This design was run with modified .lib files in place of the original ASAP7 PDK's. Gate delays, capacitances and power were changed (see the excerpt below), so these are not the results of the original ASAP7. The PDK's .lef, .gds and wire RC files are unchanged.

--- config.mk ---
export PLATFORM = asap7
export DESIGN_NAME = float_to_double
export DESIGN_NICKNAME = d
export VERILOG_FILES = /design/src/rtl/float_to_double.sv
export SDC_FILE = /design/constraint.sdc
export NUM_CORES = 1
export LEC_CHECK = 0
export BC_NLDM_LIB_FILES = /design/modified/asap7sc7p5t_AO_RVT_FF_nldm_211120.lib /design/modified/asap7sc7p5t_INVBUF_RVT_FF_nldm_220122.lib /design/modified/asap7sc7p5t_OA_RVT_FF_nldm_211120.lib /design/modified/asap7sc7p5t_SIMPLE_RVT_FF_nldm_211120.lib /design/modified/asap7sc7p5t_SEQ_RVT_FF_nldm_220123.lib
export BUFFER_PORTS_ARGS = -buffer_cell BUFx4_ASAP7_75t_R
export CORE_ASPECT_RATIO = 1.25
export CORE_UTILIZATION = 60
export CORNER = BC
export DETAILED_ROUTE_END_ITERATION = 10
export PLACE_DENSITY_LB_ADDON = 0.08
export SLEW_MARGIN = 20
export SYNTH_ARGS = -nofsm -noshare
export SYNTH_HDL_FRONTEND = slang
export SYNTH_SLANG_ARGS = --single-unit
--- constraint.sdc ---
# times in ps, capacitances in fF
create_clock -name clock -period 610 [get_ports clock]
set_input_delay 30.5 -clock clock [delete_from_list [all_inputs] [get_ports clock]]
set_output_delay 30.5 -clock clock [all_outputs]
set_load 2 [all_outputs]
--- src/rtl/float_to_double.sv ---
// IEEE-754 single to double converter with stb/ack handshakes on both sides.
// Define FLOAT_TO_DOUBLE_DENORM_EN to normalise denormals instead of flushing.
module float_to_double (
   input  logic        clock,
   input  logic        reset_n,
   input  logic [31:0] input_a,
   input  logic        input_a_stb,
   output logic        input_a_ack,
   output logic [63:0] output_z,
   output logic        output_z_stb,
   input  logic        output_z_ack
);

   typedef enum logic [1:0] {
      GET_A      = 2'd0,
      UNPACK     = 2'd1,
`ifdef FLOAT_TO_DOUBLE_DENORM_EN
      NORMALISE  = 2'd2,
`endif
      PUT_RESULT = 2'd3
   } state_e;

   state_e      state_q, state_d;
   logic [31:0] a_q, a_d;
   logic [63:0] res_q, res_d;
   logic [63:0] z_q, z_d;
   logic        ack_q, ack_d;
   logic        stb_q, stb_d;
`ifdef FLOAT_TO_DOUBLE_DENORM_EN
   logic [23:0] m_q, m_d;
   logic [10:0] e_q, e_d;
`endif

   logic        sgn;
   logic [7:0]  exp_w;
   logic [22:0] man_w;

   assign sgn   = a_q[31];
   assign exp_w = a_q[30:23];
   assign man_w = a_q[22:0];

   always_comb begin
      state_d = state_q;
      a_d     = a_q;
      res_d   = res_q;
      z_d     = z_q;
      ack_d   = ack_q;
      stb_d   = stb_q;
`ifdef FLOAT_TO_DOUBLE_DENORM_EN
      m_d     = m_q;
      e_d     = e_q;
`endif
      unique case (state_q)
         GET_A: begin
            if (!ack_q) begin
               ack_d = 1'b1;
            end else if (input_a_stb) begin
               a_d     = input_a;
               ack_d   = 1'b0;
               state_d = UNPACK;
            end
         end
         UNPACK: begin
            state_d = PUT_RESULT;
            if (exp_w == 8'hFF) begin
               // NaN payload kept, quiet bit forced
               if (man_w == 23'd0)
                  res_d = {sgn, 11'h7FF, 52'd0};
               else
                  res_d = {sgn, 11'h7FF, 1'b1, man_w[21:0], 29'd0};
            end else if (exp_w == 8'h00) begin
               res_d = {sgn, 63'd0};
`ifdef FLOAT_TO_DOUBLE_DENORM_EN
               if (man_w != 23'd0) begin
                  m_d     = {1'b0, man_w};
                  e_d     = 11'd897;
                  state_d = NORMALISE;
               end
`endif
            end else begin
               res_d = {sgn, {3'b0, exp_w} + 11'd896, man_w, 29'd0};
            end
         end
`ifdef FLOAT_TO_DOUBLE_DENORM_EN
         NORMALISE: begin
            if (m_q[23]) begin
               res_d   = {sgn, e_q, m_q[22:0], 29'd0};
               state_d = PUT_RESULT;
            end else begin
               m_d = {m_q[22:0], 1'b0};
               e_d = e_q - 11'd1;
            end
         end
`endif
         PUT_RESULT: begin
            if (!stb_q) begin
               z_d   = res_q;
               stb_d = 1'b1;
            end else if (output_z_ack) begin
               stb_d   = 1'b0;
               state_d = GET_A;
            end
         end
         default: begin
            state_d = GET_A;
         end
      endcase
   end

   always_ff @(posedge clock or negedge reset_n) begin
      if (!reset_n) begin
         state_q <= GET_A;
         a_q     <= 32'd0;
         res_q   <= 64'd0;
         z_q     <= 64'd0;
         ack_q   <= 1'b0;
         stb_q   <= 1'b0;
`ifdef FLOAT_TO_DOUBLE_DENORM_EN
         m_q     <= 24'd0;
         e_q     <= 11'd0;
`endif
      end else begin
         state_q <= state_d;
         a_q     <= a_d;
         res_q   <= res_d;
         z_q     <= z_d;
         ack_q   <= ack_d;
         stb_q   <= stb_d;
`ifdef FLOAT_TO_DOUBLE_DENORM_EN
         m_q     <= m_d;
         e_q     <= e_d;
`endif
      end
   end

   assign input_a_ack  = ack_q;
   assign output_z     = z_q;
   assign output_z_stb = stb_q;

endmodule

--- asap7_excerpts/config.mk ---
# Some lines of asap7/config.mk
# A value set with ?= is a default, which the design's own settings replace.
export DONT_USE_CELLS          = *x1p*_ASAP7* *xp*_ASAP7*
export DONT_USE_CELLS          += SDF* ICG*
export PLACE_DENSITY ?= 0.60
export MIN_ROUTING_LAYER       ?= M2
export MIN_CLK_ROUTING_LAYER   ?= M4
export MAX_ROUTING_LAYER       ?= M7
--- asap7_excerpts/tech.lef ---
# Some lines of asap7/lef/asap7_tech_1x_201209.lef
LAYER M1
  TYPE ROUTING ;
  DIRECTION VERTICAL ;
  PITCH 0.036 ;
  WIDTH 0.018 ;
END M1
LAYER M2
  TYPE ROUTING ;
  DIRECTION HORIZONTAL ;
  WIDTH 0.018 ;
  PITCH 0.045 0.036 ;
END M2
LAYER M3
  TYPE ROUTING ;
  DIRECTION VERTICAL ;
  PITCH 0.036 ;
  WIDTH 0.018 ;
END M3
LAYER M4
  TYPE ROUTING ;
  DIRECTION HORIZONTAL ;
  PITCH 0.048 ;
  WIDTH 0.024 ;
END M4
LAYER M5
  TYPE ROUTING ;
  DIRECTION VERTICAL ;
  PITCH 0.048 ;
  WIDTH 0.024 ;
END M5
LAYER M6
  TYPE ROUTING ;
  DIRECTION HORIZONTAL ;
  PITCH 0.064 ;
  WIDTH 0.032 ;
END M6
LAYER M7
  TYPE ROUTING ;
  DIRECTION VERTICAL ;
  PITCH 0.064 ;
  WIDTH 0.032 ;
  TYPE ROUTING ;
  DIRECTION VERTICAL ;
END M7
# Some lines of asap7/lef/asap7sc7p5t_28_R_1x_220121a.lef
SITE asap7sc7p5t
  CLASS CORE ;
  SIZE 0.054 BY 0.270 ;
END asap7sc7p5t
--- asap7_excerpts/setRC.tcl ---
# Some lines of asap7/setRC.tcl
# kohm/um and fF/um, for estimates until the routed wires are extracted.
set_layer_rc -layer M2 -resistance 4.62311E-02 -capacitance 1.84542E-01
set_layer_rc -layer M3 -resistance 3.63251E-02 -capacitance 1.53955E-01
set_layer_rc -layer M4 -resistance 2.03083E-02 -capacitance 1.89434E-01
set_layer_rc -layer M5 -resistance 1.93005E-02 -capacitance 1.71593E-01
set_layer_rc -layer M6 -resistance 1.18619E-02 -capacitance 1.76146E-01
set_layer_rc -layer M7 -resistance 1.25311E-02 -capacitance 1.47030E-01
set_wire_rc -signal -resistance 3.23151E-02 -capacitance 1.73323E-01
set_wire_rc -clock -resistance 5.13971E-02 -capacitance 1.44549E-01
--- asap7_excerpts/modified/cells.lib ---
/* Modified .lib (not the original ASAP7 values) */
/* Excerpt of the modified library that the flow read. Cells: for some kinds of gate, the type with
   the most total area after synthesis of run 1. Some cells of the worst setup path after layout of
   run 1 are included. Delay tables are given for some arcs of that path, cut to the rows and
   columns near its slews and loads. Of an arc's conditions, only those that set its delay on the
   path are kept. Further tables are examples, with their first few index points only. All files
   have the units and conditions of the first. Everything else is left out. */
/* /design/modified/asap7sc7p5t_AO_RVT_FF_nldm_211120.lib (modified) */
library (asap7sc7p5t_AO_RVT_FF_nldm_211120) {
  delay_model : table_lookup;
  capacitive_load_unit (1,ff);
  leakage_power_unit : "1pW";
  time_unit : "1ps";
  voltage_unit : "1V";
  nom_voltage : 0.77;
  lu_table_template (delay_template_7x7_x1) {
    variable_1 : input_net_transition;
    variable_2 : total_output_net_capacitance;
  }
  power_lut_template (power_template_7x7_x1) {
    variable_1 : input_transition_time;
    variable_2 : total_output_net_capacitance;
  }
  cell (AO21x2_ASAP7_75t_R) {
    area : 0.10206;
    pin (Y) {
      direction : output;
      function : "(A1 * A2) + (B)";
      timing () {
        related_pin : "B";
        timing_sense : positive_unate;
        timing_type : combinational;
        when : "(!A1 * A2)";
        cell_fall (delay_template_7x7_x1) {
          index_1 ("80, 160, 320");
          index_2 ("23.04, 46.08");
          values ( \
            "102.396, 148.787", \
            "118.697, 165.245", \
            "143.733, 190.156" \
          );
        }
      }
    }
    pin (A1) {
      direction : input;
      capacitance : 0.551475;
      rise_capacitance : 0.551475;
      fall_capacitance : 0.545487;
    }
    pin (A2) {
      direction : input;
      capacitance : 0.565647;
      rise_capacitance : 0.565579;
      fall_capacitance : 0.565647;
    }
    pin (B) {
      direction : input;
      capacitance : 0.565872;
      rise_capacitance : 0.559468;
      fall_capacitance : 0.565872;
    }
  }
  cell (AOI21x1_ASAP7_75t_R) {
    area : 0.11664;
    leakage_power () {
      value : 61.4024;
    }
    pin (Y) {
      direction : output;
      function : "(!A1 * !B) + (!A2 * !B)";
      internal_power () {
        related_pin : "B";
        when : "(!A1 * !A2)";
        rise_power (power_template_7x7_x1) {
          index_1 ("5, 10");
          index_2 ("0.36, 0.72, 1.44");
          values ( \
            "0.302064, 0.306511, 0.311133", \
            "0.296981, 0.299448, 0.3038" \
          );
        }
      }
    }
    pin (A1) {
      direction : input;
      capacitance : 1.10341;
      rise_capacitance : 1.08872;
      fall_capacitance : 1.10341;
    }
    pin (A2) {
      direction : input;
      capacitance : 0.969895;
      rise_capacitance : 0.969068;
      fall_capacitance : 0.969895;
    }
    pin (B) {
      direction : input;
      capacitance : 1.10504;
      rise_capacitance : 1.10504;
      fall_capacitance : 1.10283;
    }
  }
}
/* /design/modified/asap7sc7p5t_INVBUF_RVT_FF_nldm_220122.lib (modified) */
library (asap7sc7p5t_INVBUF_RVT_FF_nldm_211120) {
  lu_table_template (delay_template_7x7_x1) {
    variable_1 : input_net_transition;
    variable_2 : total_output_net_capacitance;
  }
  cell (BUFx2_ASAP7_75t_R) {
    area : 0.0729;
    leakage_power () {
      value : 78.2807;
    }
    pin (Y) {
      direction : output;
      function : "A";
      timing () {
        related_pin : "A";
        timing_sense : positive_unate;
        timing_type : combinational;
        cell_rise (delay_template_7x7_x1) {
          index_1 ("5, 10");
          index_2 ("1.44, 2.88");
          values ( \
            "14.7579, 17.4177", \
            "16.5312, 19.1842" \
          );
        }
      }
    }
    pin (A) {
      direction : input;
      capacitance : 0.519338;
      rise_capacitance : 0.519338;
      fall_capacitance : 0.519035;
    }
  }
  cell (INVx1_ASAP7_75t_R) {
    area : 0.04374;
    leakage_power () {
      value : 40.1179;
    }
    pin (Y) {
      direction : output;
      function : "!A";
      timing () {
        related_pin : "A";
        timing_sense : negative_unate;
        timing_type : combinational;
        cell_rise (delay_template_7x7_x1) {
          index_1 ("5, 10");
          index_2 ("0.72, 1.44, 2.88");
          values ( \
            "7.41321, 10.232, 15.7516", \
            "9.52282, 12.6323, 18.127" \
          );
        }
      }
    }
    pin (A) {
      direction : input;
      capacitance : 0.772599;
      rise_capacitance : 0.772556;
      fall_capacitance : 0.772599;
    }
  }
}
/* /design/modified/asap7sc7p5t_OA_RVT_FF_nldm_211120.lib (modified) */
library (asap7sc7p5t_OA_RVT_FF_nldm_211120) {
  lu_table_template (delay_template_7x7_x1) {
    variable_1 : input_net_transition;
    variable_2 : total_output_net_capacitance;
  }
  cell (OAI22x1_ASAP7_75t_R) {
    area : 0.1458;
    leakage_power () {
      value : 103.267;
    }
    pin (Y) {
      direction : output;
      function : "(!A1 * !A2) + (!B1 * !B2)";
      timing () {
        related_pin : "B1";
        timing_sense : negative_unate;
        timing_type : combinational;
        when : "(A1 * A2 * !B2)";
        cell_rise (delay_template_7x7_x1) {
          index_1 ("80, 160");
          index_2 ("0.72, 1.44, 2.88");
          values ( \
            "25.3102, 29.2701, 36.119", \
            "34.0785, 38.9672, 47.5914" \
          );
        }
      }
    }
    pin (A1) {
      direction : input;
      capacitance : 0.982065;
      rise_capacitance : 0.968658;
      fall_capacitance : 0.982065;
    }
    pin (A2) {
      direction : input;
      capacitance : 1.09486;
      rise_capacitance : 1.09486;
      fall_capacitance : 1.09407;
    }
    pin (B1) {
      direction : input;
      capacitance : 0.9056;
      rise_capacitance : 0.904468;
      fall_capacitance : 0.9056;
    }
    pin (B2) {
      direction : input;
      capacitance : 1.02439;
      rise_capacitance : 1.02439;
      fall_capacitance : 1.0109;
    }
  }
}
/* /design/modified/asap7sc7p5t_SIMPLE_RVT_FF_nldm_211120.lib (modified) */
library (asap7sc7p5t_SIMPLE_RVT_FF_nldm_250407) {
  lu_table_template (delay_template_7x7) {
    variable_1 : input_net_transition;
    variable_2 : total_output_net_capacitance;
  }
  power_lut_template (power_template_7x7) {
    variable_1 : input_transition_time;
    variable_2 : total_output_net_capacitance;
  }
  cell (AND3x1_ASAP7_75t_R) {
    area : 0.08748;
    cell_leakage_power : 103.172;
    leakage_power () {
      value : 103.172;
    }
    pin (Y) {
      direction : output;
      function : "(A * B * C)";
      timing () {
        related_pin : "A";
        timing_sense : positive_unate;
        timing_type : combinational;
        cell_rise (delay_template_7x7) {
          index_1 ("5, 10");
          index_2 ("0.72, 1.44");
          values ( \
            "16.0344, 18.6404", \
            "17.3127, 19.9042" \
          );
        }
      }
      internal_power () {
        related_pin : "C";
        rise_power (power_template_7x7) {
          index_1 ("5, 10");
          index_2 ("0.72, 1.44");
          values ( \
            "0.246245, 0.252932", \
            "0.238984, 0.245599" \
          );
        }
      }
    }
    pin (A) {
      direction : input;
      capacitance : 0.692521;
      rise_capacitance : 0.691567;
      fall_capacitance : 0.692521;
    }
    pin (B) {
      direction : input;
      capacitance : 0.649194;
      rise_capacitance : 0.649194;
      fall_capacitance : 0.637353;
    }
    pin (C) {
      direction : input;
      capacitance : 0.684142;
      rise_capacitance : 0.684142;
      fall_capacitance : 0.671487;
    }
  }
  cell (NAND2x1_ASAP7_75t_R) {
    area : 0.08748;
    cell_leakage_power : 124.139;
    leakage_power () {
      value : 124.139;
    }
    pin (Y) {
      direction : output;
      function : "(!A) + (!B)";
      timing () {
        related_pin : "B";
        timing_sense : negative_unate;
        timing_type : combinational;
        cell_fall (delay_template_7x7) {
          index_1 ("160, 320");
          index_2 ("5.76, 11.52, 23.04");
          values ( \
            "42.3084, 64.9801, 99.2258", \
            "50.9469, 81.5234, 127.185" \
          );
        }
      }
    }
    pin (A) {
      direction : input;
      capacitance : 1.19767;
      rise_capacitance : 1.19767;
      fall_capacitance : 1.16029;
    }
    pin (B) {
      direction : input;
      capacitance : 1.19941;
      rise_capacitance : 1.19762;
      fall_capacitance : 1.19941;
    }
  }
  cell (NOR2x1_ASAP7_75t_R) {
    area : 0.08748;
    cell_leakage_power : 40.8269;
    leakage_power () {
      value : 40.8269;
    }
    pin (Y) {
      direction : output;
      function : "(!A * !B)";
      timing () {
        related_pin : "A";
        timing_sense : negative_unate;
        timing_type : combinational;
        cell_rise (delay_template_7x7) {
          index_1 ("5, 10, 20");
          index_2 ("0.72, 1.44");
          values ( \
            "10.0221, 12.8124", \
            "11.8222, 14.7016", \
            "14.1415, 17.5745" \
          );
        }
      }
    }
    pin (A) {
      direction : input;
      capacitance : 1.02407;
      rise_capacitance : 0.989585;
      fall_capacitance : 1.02407;
    }
    pin (B) {
      direction : input;
      capacitance : 1.03794;
      rise_capacitance : 1.03794;
      fall_capacitance : 1.0361;
    }
  }
  cell (OR4x1_ASAP7_75t_R) {
    area : 0.10206;
    cell_leakage_power : 94.2403;
    leakage_power () {
      value : 94.2403;
    }
    pin (Y) {
      direction : output;
      function : "(A) + (B) + (C) + (D)";
      timing () {
        related_pin : "A";
        timing_sense : positive_unate;
        timing_type : combinational;
        cell_rise (delay_template_7x7) {
          index_1 ("5, 10, 20");
          index_2 ("0.72, 1.44");
          values ( \
            "12.1836, 14.6992", \
            "13.9244, 16.4431", \
            "16.3241, 18.8929" \
          );
        }
      }
    }
    pin (A) {
      direction : input;
      capacitance : 0.814593;
      rise_capacitance : 0.814593;
      fall_capacitance : 0.812671;
    }
    pin (B) {
      direction : input;
      capacitance : 0.76092;
      rise_capacitance : 0.746659;
      fall_capacitance : 0.76092;
    }
    pin (C) {
      direction : input;
      capacitance : 0.759294;
      rise_capacitance : 0.743586;
      fall_capacitance : 0.759294;
    }
    pin (D) {
      direction : input;
      capacitance : 0.781749;
      rise_capacitance : 0.764671;
      fall_capacitance : 0.781749;
    }
  }
  cell (TIEHIx1_ASAP7_75t_R) {
    area : 0.04374;
    cell_leakage_power : 0.752416;
    leakage_power () {
      value : 0.752416;
    }
    pin (H) {
      direction : output;
      function : "1";
    }
  }
}
/* /design/modified/asap7sc7p5t_SEQ_RVT_FF_nldm_220123.lib (modified) */
library (asap7sc7p5t_SEQ_RVT_FF_nldm_220123) {
  lu_table_template (delay_template_7x7) {
    variable_1 : input_net_transition;
    variable_2 : total_output_net_capacitance;
  }
  power_lut_template (passive_power_template_7x1) {
    variable_1 : input_transition_time;
  }
  cell (DFFASRHQNx1_ASAP7_75t_R) {
    area : 0.37908;
    leakage_power () {
      value : 263.126;
    }
    pin (QN) {
      direction : output;
      function : "IQN";
      timing () {
        related_pin : "CLK";
        timing_sense : non_unate;
        timing_type : rising_edge;
        cell_rise (delay_template_7x7) {
          index_1 ("20, 40");
          index_2 ("11.52, 23.04");
          values ( \
            "128.112, 179.411", \
            "134.66, 185.991" \
          );
        }
      }
    }
    pin (CLK) {
      direction : input;
      capacitance : 0.613845;
      rise_capacitance : 0.613845;
      fall_capacitance : 0.613609;
      internal_power () {
        when : "(!D * !RESETN * !SETN * !QN)";
        rise_power (passive_power_template_7x1) {
          index_1 ("5, 10, 20");
          values ( \
            "0.40809, 0.402185, 0.396466" \
          );
        }
      }
    }
    pin (D) {
      direction : input;
      capacitance : 0.760583;
      rise_capacitance : 0.760583;
      fall_capacitance : 0.757023;
    }
    pin (RESETN) {
      direction : input;
      capacitance : 0.979549;
      rise_capacitance : 0.979549;
      fall_capacitance : 0.97637;
    }
    pin (SETN) {
      direction : input;
      capacitance : 1.42064;
      rise_capacitance : 1.41777;
      fall_capacitance : 1.42064;
    }
    ff (IQN,IQNN) {
      clear : "!SETN";
      clocked_on : "CLK";
      next_state : "!D";
      preset : "!RESETN";
    }
  }
}
The following results are with the modified .lib, not the original.
## The excerpt's cells in the synthesized netlist of run 1

Cells by type:

| cell type | number | area (µm²) |
|---|---|---|
| DFFASRHQNx1 | 102 | 38.666 |
| AOI21x1 | 42 | 4.899 |
| AND3x1 | 40 | 3.499 |
| BUFx2 | 45 | 3.280 |
| OAI22x1 | 22 | 3.208 |
| NOR2x1 | 35 | 3.062 |
| AO21x2 | 18 | 1.837 |
| INVx1 | 37 | 1.618 |
| OR4x1 | 3 | 0.306 |
| NAND2x1 | 2 | 0.175 |
| TIEHIx1 | 1 | 0.044 |
| types not in the excerpt (17) | 52 | 5.438 |
| total | 399 | 66.033 |

## Slew, load and delay along the final worst setup path of run 1

Extracted parasitics: loads include the wires, and delays are computed at the effective capacitance, not at the whole load.

| launch | value |
|---|---|
| path kind | flip-flop to flip-flop |
| clock arrival at the launching flip-flop | 55.6 ps |

Arc by arc:

| cell type | arc | transitions | wire delay to the input (ps) | slew at the input (ps) | fanout | output load (fF) | arc delay (ps) |
|---|---|---|---|---|---|---|---|
| DFFASRHQNx1 | CLK -> QN | rise -> rise | 0.0 | 26.4 | 17 | 14.67 | 143.6 |
| NAND2x1 | B -> Y | rise -> fall | 1.6 | 163.6 | 13 | 12.61 | 68.1 |
| AO21x2 | B -> Y | fall -> fall | 0.9 | 97.8 | 22 | 23.68 | 104.7 |
| OAI22x1 | B1 -> Y | fall -> rise | 5.7 | 117.4 | 1 | 1.08 | 31.6 |

| end of the path | value |
|---|---|
| arrival time | 411.8 ps |
| required time | 643.7 ps |
| slack | 232.0 ps |

The following results are with the modified .lib, not the original.
==> results.txt, run 1 <==
proportion of layout cells with a drive suffix above 1 - 26.3%
CP arrival - 412 ps
Cell Pwr Density - 15,500 nW/µm²
CP Launch Type - flip-flop
Crit Reg-Reg Startpoint - state_q[1]
IO buf count - 72
area share of the largest cell type after synthesis - 58.6%
Synth Instances - 399
Worst Tran Pin Value - 235 ps
vias - 4,155
Worst path max stage delay - 144 ps
DIE AREA - 156 µm²
syn_area_per_cell - 0.165 µm²
Chip Width - 11.4 µm
Setup WS pre-CTS - 238 ps
Max-Slew Margin vs Limit - 26.4%
DRT M2 WL - 355 µm
root buf cell - BUFx4
worst-path cell chain - NAND2x1, AO21x2, OAI22x1
final worst-path cycle share - 62.0%
Setup Viol. Count Final - 0
antenna cells - 0
Rows - 43
wire length per cell - 1.62 µm
worst vdd ir - 6110 µV
Clk Latency, worst-skew pair - 58 ps
commonest cells after routing, fill and taps aside - DFFASRHQNx1 (102), TIEHIx1 (102), BUFx4 (81)
CTS Buf Count - 9
CP endpoint kind - flip-flop
Netlist cell types - 28
flop2flop setup slack - 232 ps
register area share after synthesis - 58.6%
Most used DFF post-synth - DFFASRHQNx1
Netlist Area Pre-Place - 66.0 µm²
core area - 108 µm²
WHS Endpoint - state_q[0]
largest cells by area after synthesis - DFFASRHQNx1 (59%), AOI21x1 (7.4%), AND3x1 (5.3%)
Fin Clk Skew - 4.54 ps
gr usage total - 9.08%
clk slew on worst S/H paths - 26 ps
Antenna Nets Post-Route - 0
CP max FO - 22
crit path time final - 378 ps
Synth async-reset ratio - 100%
WL M4 - 119 µm
hold depth - 2
Setup Fix Bufs, Post-CTS - 0
Sink Count - 102
vias in the first global route - 3,877
Worst EP required - 644 ps
Initial Util - 60.9%
status - finished clean
Remaining DRCs - 0
Synth Register Bits - 102
Total Nets Final - 634
first-pass GRT wire length - 1840 µm
area grow syn2layout - 24.8%
max-cap violations - 0
Critical Path Slowest Stage Cell - DFFASRHQNx1
hold path start - input_a_stb
DP Wirelength - 780 µm
grt total ovfl - 0
CTS tree - built
htree depth - 3
Warnings, synthesis - 1
top sig layer - M5
Hold Fails Final Rpt - 0
HP Class - in -> reg
Setup TNS Final - 0 ps
die height - 13.7 µm
count of final max-slew check failures - 0
Initial DRC Count - 146
maximum clock rate - 2650 MHz
M3 wire length - 579 µm
RSZ-0062 raised after global routing - false
Lkg Pwr - 39.8 nW
setup ws final - 232 ps
Initial DRT Pass Iterations - 4
largest net degree at the start of global routing - 103
Reg2Reg Depth - 3
I/O pin count - 102
worst-case clock buffer depth - 2
Crit Path Class - reg -> reg
worst reg2reg path endpoint - res_q[36]
routed wire length - 1110 µm
Synth area leader - DFFASRHQNx1
placer congestion estimate - 0.531
via/cell ratio - 6.05
-- cells in the mapped netlist (3+ instances only) --
| cell | n |
|---|---|
| AND2x2 | 3 |
| AND3x1 | 40 |
| AND4x1 | 7 |
| AO21x1 | 17 |
| AO21x2 | 18 |
| AOI21x1 | 42 |
| BUFx2 | 45 |
| BUFx3 | 7 |
| DFFASRHQNx1 | 102 |
| INVx1 | 37 |
| NOR2x1 | 35 |
| OA21x2 | 3 |
| OAI22x1 | 22 |
| OR4x1 | 3 |
-- how the worst max path moves through the flow --
stage           endpoint  slack, ps  startpoint  cells past startpoint
6_report       res_q[36]        232  state_q[1]                      3
4_1_cts        res_q[42]        237  state_q[1]                      3
3_3_place_gp   res_q[34]        247  state_q[1]                      3
3_5_place_dp   res_q[42]        238  state_q[1]                      3
2_1_floorplan  res_q[34]        361  state_q[0]                      5
5_1_grt        res_q[39]        223  state_q[1]                      3
-- stage by stage --
step / hold slack [ps] / cells / power, mW / util [%] / cell area, µm²
floorplan: 2.27 / 528 / 1.03 / - / 71.7
global placement: 59.3 / 632 / 1.12 / 71.0 / 77.0
detailed placement: 59.6 / 632 / 1.13 / 71.0 / 77.0
CTS: 0.821 / 679 / 1.28 / 74.8 / 81.1
global route: 0.0665 / 687 / 1.32 / 76.0 / 82.4
finish: 2.36 / 687 / 1.28 / 76.0 / 82.4
-- area by class of cell --
class | instances | area, µm²
multi-input combinational | 200 | 20.8
tap | 86 | 2.51
clock buffer | 11 | 1.44
inverter | 39 | 1.75
clock inverter | 3 | 0.233
tie | 131 | 5.73
timing repair buffer | 115 | 11.3
fill | 543 | 26.0
sequential | 102 | 38.7
-- worst max-delay path, delay by kind of cell, from the launching register on --
kind               cells  cell delay [ps]
and+or+nand+nor        1               68
AOI/OAI and AO/OA      2              136
DFF                    1              144
-- power by group --
part	internal (mW)	total, mW	switching [mW]
Sequential	0.540	0.661	0.122
Clock	0.0556	0.147	0.0910
Combinational	0.223	0.470	0.248
-- layer usage --
layer	up-vias	GRT usage, %
M4	72	3.29
M2	2252	19.3
M7	-	0
M3	261	18.5
M5	0	3.76
M6	0	0
M1	1570	-
-- logic make-up (layout without fill, tap and decap cells) --
family / count (synthesis) / after routing / synth area share (%)
AOI/OAI and AO/OA: 105 / 105 / 18.4
buffers and inverters: 95 / 168 / 9.78
DFF: 102 / 102 / 58.6
and+or+nand+nor: 95 / 95 / 13.1
other: 2 / 131 / 0.132
-- flip-flops by register name, summed over array words and instances, names as in the netlist --
| name | flops |
|---|---|
| output_z | 33 |
| res_q | 33 |
| a_q | 32 |
| state_q | 2 |
| input_a_ack | 1 |
| output_z_stb | 1 |
-- timing repair --
item                      in CTS  in global routing
hold endpoints to repair      41                 14
hold buffers                  33                  4
gates resized for setup        0                  0
Power figures use the tool's default switching activity.
==> run 2: changes to the inputs <==
- ABC_AREA: unset -> 1
- CORE_UTILIZATION: 60 -> 51
- clock period: 610 -> 345 ps (I/O delays scaled with it)
The following results are with the modified .lib, not the original.
==> results.txt, run 2 <==
status - finished clean
hold depth - 4
CP bufs+invs - 3
worst vdd ir - 7660 µV
maximum clock rate - 3470 MHz
largest cells by area after synthesis - DFFASRHQNx1 (53%), NAND2x1 (7.4%), OAI21x1 (5.9%)
I/O pin count - 102
Compound-Gate Fraction of Synth Area - 16.7%
wire length per cell - 1.67 µm
Setup TNS Final - 0 ps
syn_area_per_cell - 0.153 µm²
Initial DRT Pass Iterations - 4
Synth async-reset ratio - 100%
IO buf count - 72
Critical Path Slowest Stage Cell - DFFASRHQNx1
max-cap violations - 0
largest net degree at the start of global routing - 74
CTS tree - built
CP arrival - 324 ps
fillcell total - 784
post-synthesis adder-cell area fraction - 0%
CTS Buf Count - 9
register area share after synthesis - 52.8%
crit path time final - 288 ps
htree depth - 3
Antenna Nets Post-Route - 0
Crit Path Class - reg -> reg
CP Depth - 7
routed wire length - 1350 µm
DRT M2 WL - 452 µm
Reg2Reg Depth - 7
antenna cells - 0
area grow syn2layout - 25.5%
clk slew on worst S/H paths - 28 ps
Most used DFF post-synth - DFFASRHQNx1
Sink Count - 102
Min Hold Slack - 1.85 ps
Clk Latency, worst-skew pair - 58 ps
WL M4 - 96 µm
Initial DRC Count - 73
HP Class - in -> reg
Setup Fix Bufs, Post-CTS - 0
Worst path max stage delay - 104 ps
Synth area leader - DFFASRHQNx1
M3 wire length - 717 µm
final worst-path cycle share - 83.5%
Netlist cell types - 24
XOR/XNOR Fraction of Synth Area - 0%
delay-heaviest family, CP - flip-flops
setup ws final - 56.9 ps
DP Wirelength - 933 µm
DIE AREA - 196 µm²
count of final max-slew check failures - 0
proportion of layout cells with a drive suffix above 1 - 35.4%
CP endpoint kind - flip-flop
Initial Util - 52.0%
CP max FO - 20
top sig layer - M5
core area - 141 µm²
area fraction in and, or, nand and nor cells after synthesis - 18.6%
worst-path cell chain - INVx3, NAND2x2, INVx3, NAND2x2, BUFx3, NAND2x2, OAI21x1
Synth Register Bits - 102
vias in the first global route - 4,670
largest family of logic cells by synthesized area - simple AND/OR/NAND/NOR gates
gr usage total - 8.52%
most frequent cell after synthesis - DFFASRHQNx1
grt total ovfl - 0
Rows - 49
Setup WS pre-CTS - 61.4 ps
via/cell ratio - 5.89
area share of the largest cell type after synthesis - 52.8%
Remaining DRCs - 0
Synth Instances - 477
die height - 15.4 µm
Setup Viol. Count Final - 0
placer congestion estimate - 0.525
commonest cells after routing, fill and taps aside - DFFASRHQNx1 (102), TIEHIx1 (102), BUFx4 (81)
Netlist Area Pre-Place - 73.2 µm²
root buf cell - BUFx4
Lkg Pwr - 51.6 nW
Max-Slew Margin vs Limit - 55.1%
Worst EP required - 381 ps
Worst Tran Pin Value - 144 ps
Chip Width - 12.7 µm
Fin Clk Skew - 4.26 ps
Warnings, synthesis - 1
Total Nets Final - 741
Cell Pwr Density - 24,400 nW/µm²
vias - 4,750
Post-synth top cells - DFFASRHQNx1 (102), NAND2x1 (62), INVx1 (49)
RSZ-0062 raised after global routing - false
Hold Fails Final Rpt - 0
worst-case clock buffer depth - 2
CP Launch Type - flip-flop
Worst path most repeated cell - NAND2x2
first-pass GRT wire length - 2190 µm
## run 2: changes by cell type in the layout (fill, tap and decap cells not counted), moves of 9 or more
cell / change
BUFx2: +24
INVx1: +12
INVx3: +15
NOR2x1: -26
NAND2x2: +22
NAND2x1: +60
OAI21x1: +37
AO21x2: +9
AOI21x1: -42
## run 2: path summary, 6_finish.rpt
kind | from | endpoint | slack, ps
setup reg to reg | state_q[1] | output_z[45] | 57
hold / removal | input_a[3] | a_q[3] | 2
setup / recovery | state_q[1] | output_z[45] | 57
min in group asynchronous | reset_n | res_q[46] | 6
hold reg to reg | res_q[36] | output_z[36] | 60
max in group asynchronous | reset_n | res_q[61] | 284
## run 2: final cells by class
type | count | area [µm²] | area share (%)
tap | 98 | 2.86 | 3.11
sequential | 102 | 38.7 | 42.1
inverter | 73 | 3.78 | 4.11
timing repair buffer | 143 | 12.8 | 14.0
clock buffer | 13 | 2.06 | 2.24
multi-input combinational | 245 | 25.8 | 28.1
clock inverter | 2 | 0.146 | 0.159
tie | 131 | 5.73 | 6.24
## run 2: timing repair
| action | CTS | global route |
|---|---|---|
| setup endpoints to repair | 0 | 0 |
| hold endpoints to repair | 108 | 15 |
| hold buffers | 47 | 15 |
## run 2: through the flow
stage | utilization (%) | instances | cell area [µm²] | power, mW
final | 65.3 | 807 | 91.8 | 2.24
after detailed placement | 60.4 | 730 | 85.0 | 1.94
after CTS | 64.5 | 792 | 90.7 | 2.25
after global placement | 60.4 | 730 | 85.0 | 1.92
after floorplan | - | 606 | 78.8 | 1.78
after global routing | 65.3 | 807 | 91.8 | 2.32
## run 2: tightest hold or removal path, delay by kind of cell
family / cells / cell delay [ps]
AND/OR/NAND/NOR: 1 / 12
AO/OA/AOI/OAI: 1 / 23
buffers and inverters: 2 / 32
## run 2: metal layers
layer	track usage [%]	vias up
M2	18.0	2623
M5	4.08	0
M1	-	1795
M3	17.9	248
M4	1.71	84
M6	0	0
M7	0	-
## run 2: kinds of logic (layout without fill, tap and decap cells)
kind of cell | count (synthesis) | count (layout)
compound gates | 106 | 106
buf+inv | 128 | 231
flops | 102 | 102
other cells | 2 | 131
simple gates | 139 | 139
## run 2: power by group
group | switching (mW) | internal (mW)
clock network | 0.164 | 0.143
registers | 0.152 | 0.840
logic | 0.571 | 0.370
total | 0.887 | 1.35
==> run 3: changes to the inputs <==
- ABC_AREA: 1 -> 0
- CORE_UTILIZATION: 51 -> 50
- clock period: 345 -> 260 ps (I/O delays scaled with it)
The following results are with the modified .lib, not the original.
==> results.txt, run 3 (synthesis gave the netlist of run 1 again) <==
fillcell total - 687
antenna cells - 0
final worst-path cycle share - 95.5%
Chip Width - 12.3 µm
DP Wirelength - 855 µm
CP arrival - 235 ps
I/O pin count - 102
Total Nets Final - 688
CTS tree - built
Rows - 47
Antenna Nets Post-Route - 0
first-pass GRT wire length - 1930 µm
Clk Latency, worst-skew pair - 57 ps
worst reg2reg path endpoint - output_z[51]
max-cap violations - 0
IO buf count - 72
wire length per cell - 1.54 µm
placer congestion estimate - 0.527
clk slew on worst S/H paths - 27 ps
die height - 14.8 µm
root buf cell - BUFx4
DIE AREA - 182 µm²
Placed Cells - 657
post-route insts no fill - 751
fin area - 87.1 µm²
total power - 3.11 mW
commonest cells after routing, fill and taps aside - DFFASRHQNx1 (102), TIEHIx1 (102), BUFx4 (81)
grt total ovfl - 0
area grow syn2layout - 31.9%
M4 GRT Util - 2.71%
Fin Clk Skew - 3.78 ps
Initial Util - 51.0%
Min Hold Slack - 0.864 ps
routed wire length - 1160 µm
Setup TNS Final - 0 ps
proportion of layout cells with a drive suffix above 1 - 32.6%
vias in the first global route - 4,184
Worst EP required - 247 ps
Setup WS pre-CTS - 1.47 ps
maximum clock rate - 4030 MHz
Initial DRC Count - 119
Reg2Reg Depth - 5
Worst Tran Pin Value - 220 ps
Critical Path Slowest Stage Cell - DFFASRHQNx1
gr usage total - 8.09%
Initial DRT Pass Iterations - 4
setup ws final - 11.6 ps
HP Class - in -> async
Reg area - 38.7 µm²
worst-path cell chain - BUFx3, INVx1, BUFx4
RSZ-0062 raised after global routing - false
Worst path max stage delay - 83 ps
vias - 4,317
Cell Pwr Density - 35,700 nW/µm²
CP Launch Type - flip-flop
htree depth - 3
CP endpoint kind - output port
Crit Reg-Reg Startpoint - state_q[1]
Crit Path Class - reg -> out
CTS Buf Count - 9
placed cell areas - 79.0 µm²
worst-case clock buffer depth - 2
worst vdd ir - 12,000 µV
Sink Count - 102
CP max FO - 23
Lkg Pwr - 42.3 nW
via/cell ratio - 5.75
Hold Fails Final Rpt - 0
Final Core Density - 67.2%
Max-Slew Margin vs Limit - 31.2%
crit path time final - 248 ps
flop2flop setup slack - 15 ps
M2 Usage GRT - 16.7%
count of final max-slew check failures - 0
gr busiest metal - M3
Remaining DRCs - 0
Setup Viol. Count Final - 0
status - finished clean
M3 global-route usage - 16.9%
largest net degree at the start of global routing - 52
Multi-input gate area - 20.8 µm²
core area - 130 µm²
==> run 3: changes by cell type in the layout (fill, tap and decap cells not counted), sizes merged, moves of 6 or more <==
cell   previous run  this run
NAND2            84         2
AOI21             0        42
OAI21            37         0
INV              75        41
BUF             156       183
NOR2              9        36
OA21             11         3
AND3             34        40
==> run 3: how the worst max path moves through the flow <==
stage / to / startpoint / cells past startpoint / slack, ps
final: output_z_stb / output_z_stb / 3 / 12
after global routing: output_z_stb / output_z_stb / 3 / 0.4
after CTS: output_z_stb / output_z_stb / 3 / 5
after detailed placement: output_z[51] / state_q[0] / 4 / 1
after global placement: output_z[51] / state_q[0] / 4 / 7
after floorplan: res_q[34] / state_q[0] / 5 / 11
==> run 3: repair_timing <==
item,4_1_cts,5_1_grt
hold buffers,70,4
setup buffers,2,2
endpoints found under the setup margin,2,1
endpoints found under the hold margin,84,4
gates resized for setup,0,0
==> run 3: worst max-delay path: cells and delay by family (launching register included) <==
family   cells  cell delay (ps)
flops        1               83
buf+inv      3               94
==> run 3: final cells by class <==
| class | instances | area share, % |
|---|---|---|
| Clock buffer | 14 | 2.53 |
| Multi-Input combinational cell | 200 | 23.9 |
| Inverter | 39 | 2.01 |
| Clock inverter | 2 | 0.134 |
| Tap cell | 94 | 3.15 |
| Sequential cell | 102 | 44.4 |
| Tie cell | 131 | 6.58 |
| Timing Repair Buffer | 169 | 17.3 |
==> run 3: per-layer routing <==
layer  routed length [µm]  vias up
M1                      -     1680
M2                    391     2357
M3                    611      215
M4                     98       65
M5                     58        0
M6                      0        0
M7                      0        -
==> run 3: report_power, final <==
group          switching (mW)  internal [mW]  total, mW
combinational           0.617          0.557       1.17
clock                   0.212          0.199      0.412
sequential              0.256           1.27       1.52
total                    1.09           2.02       3.11
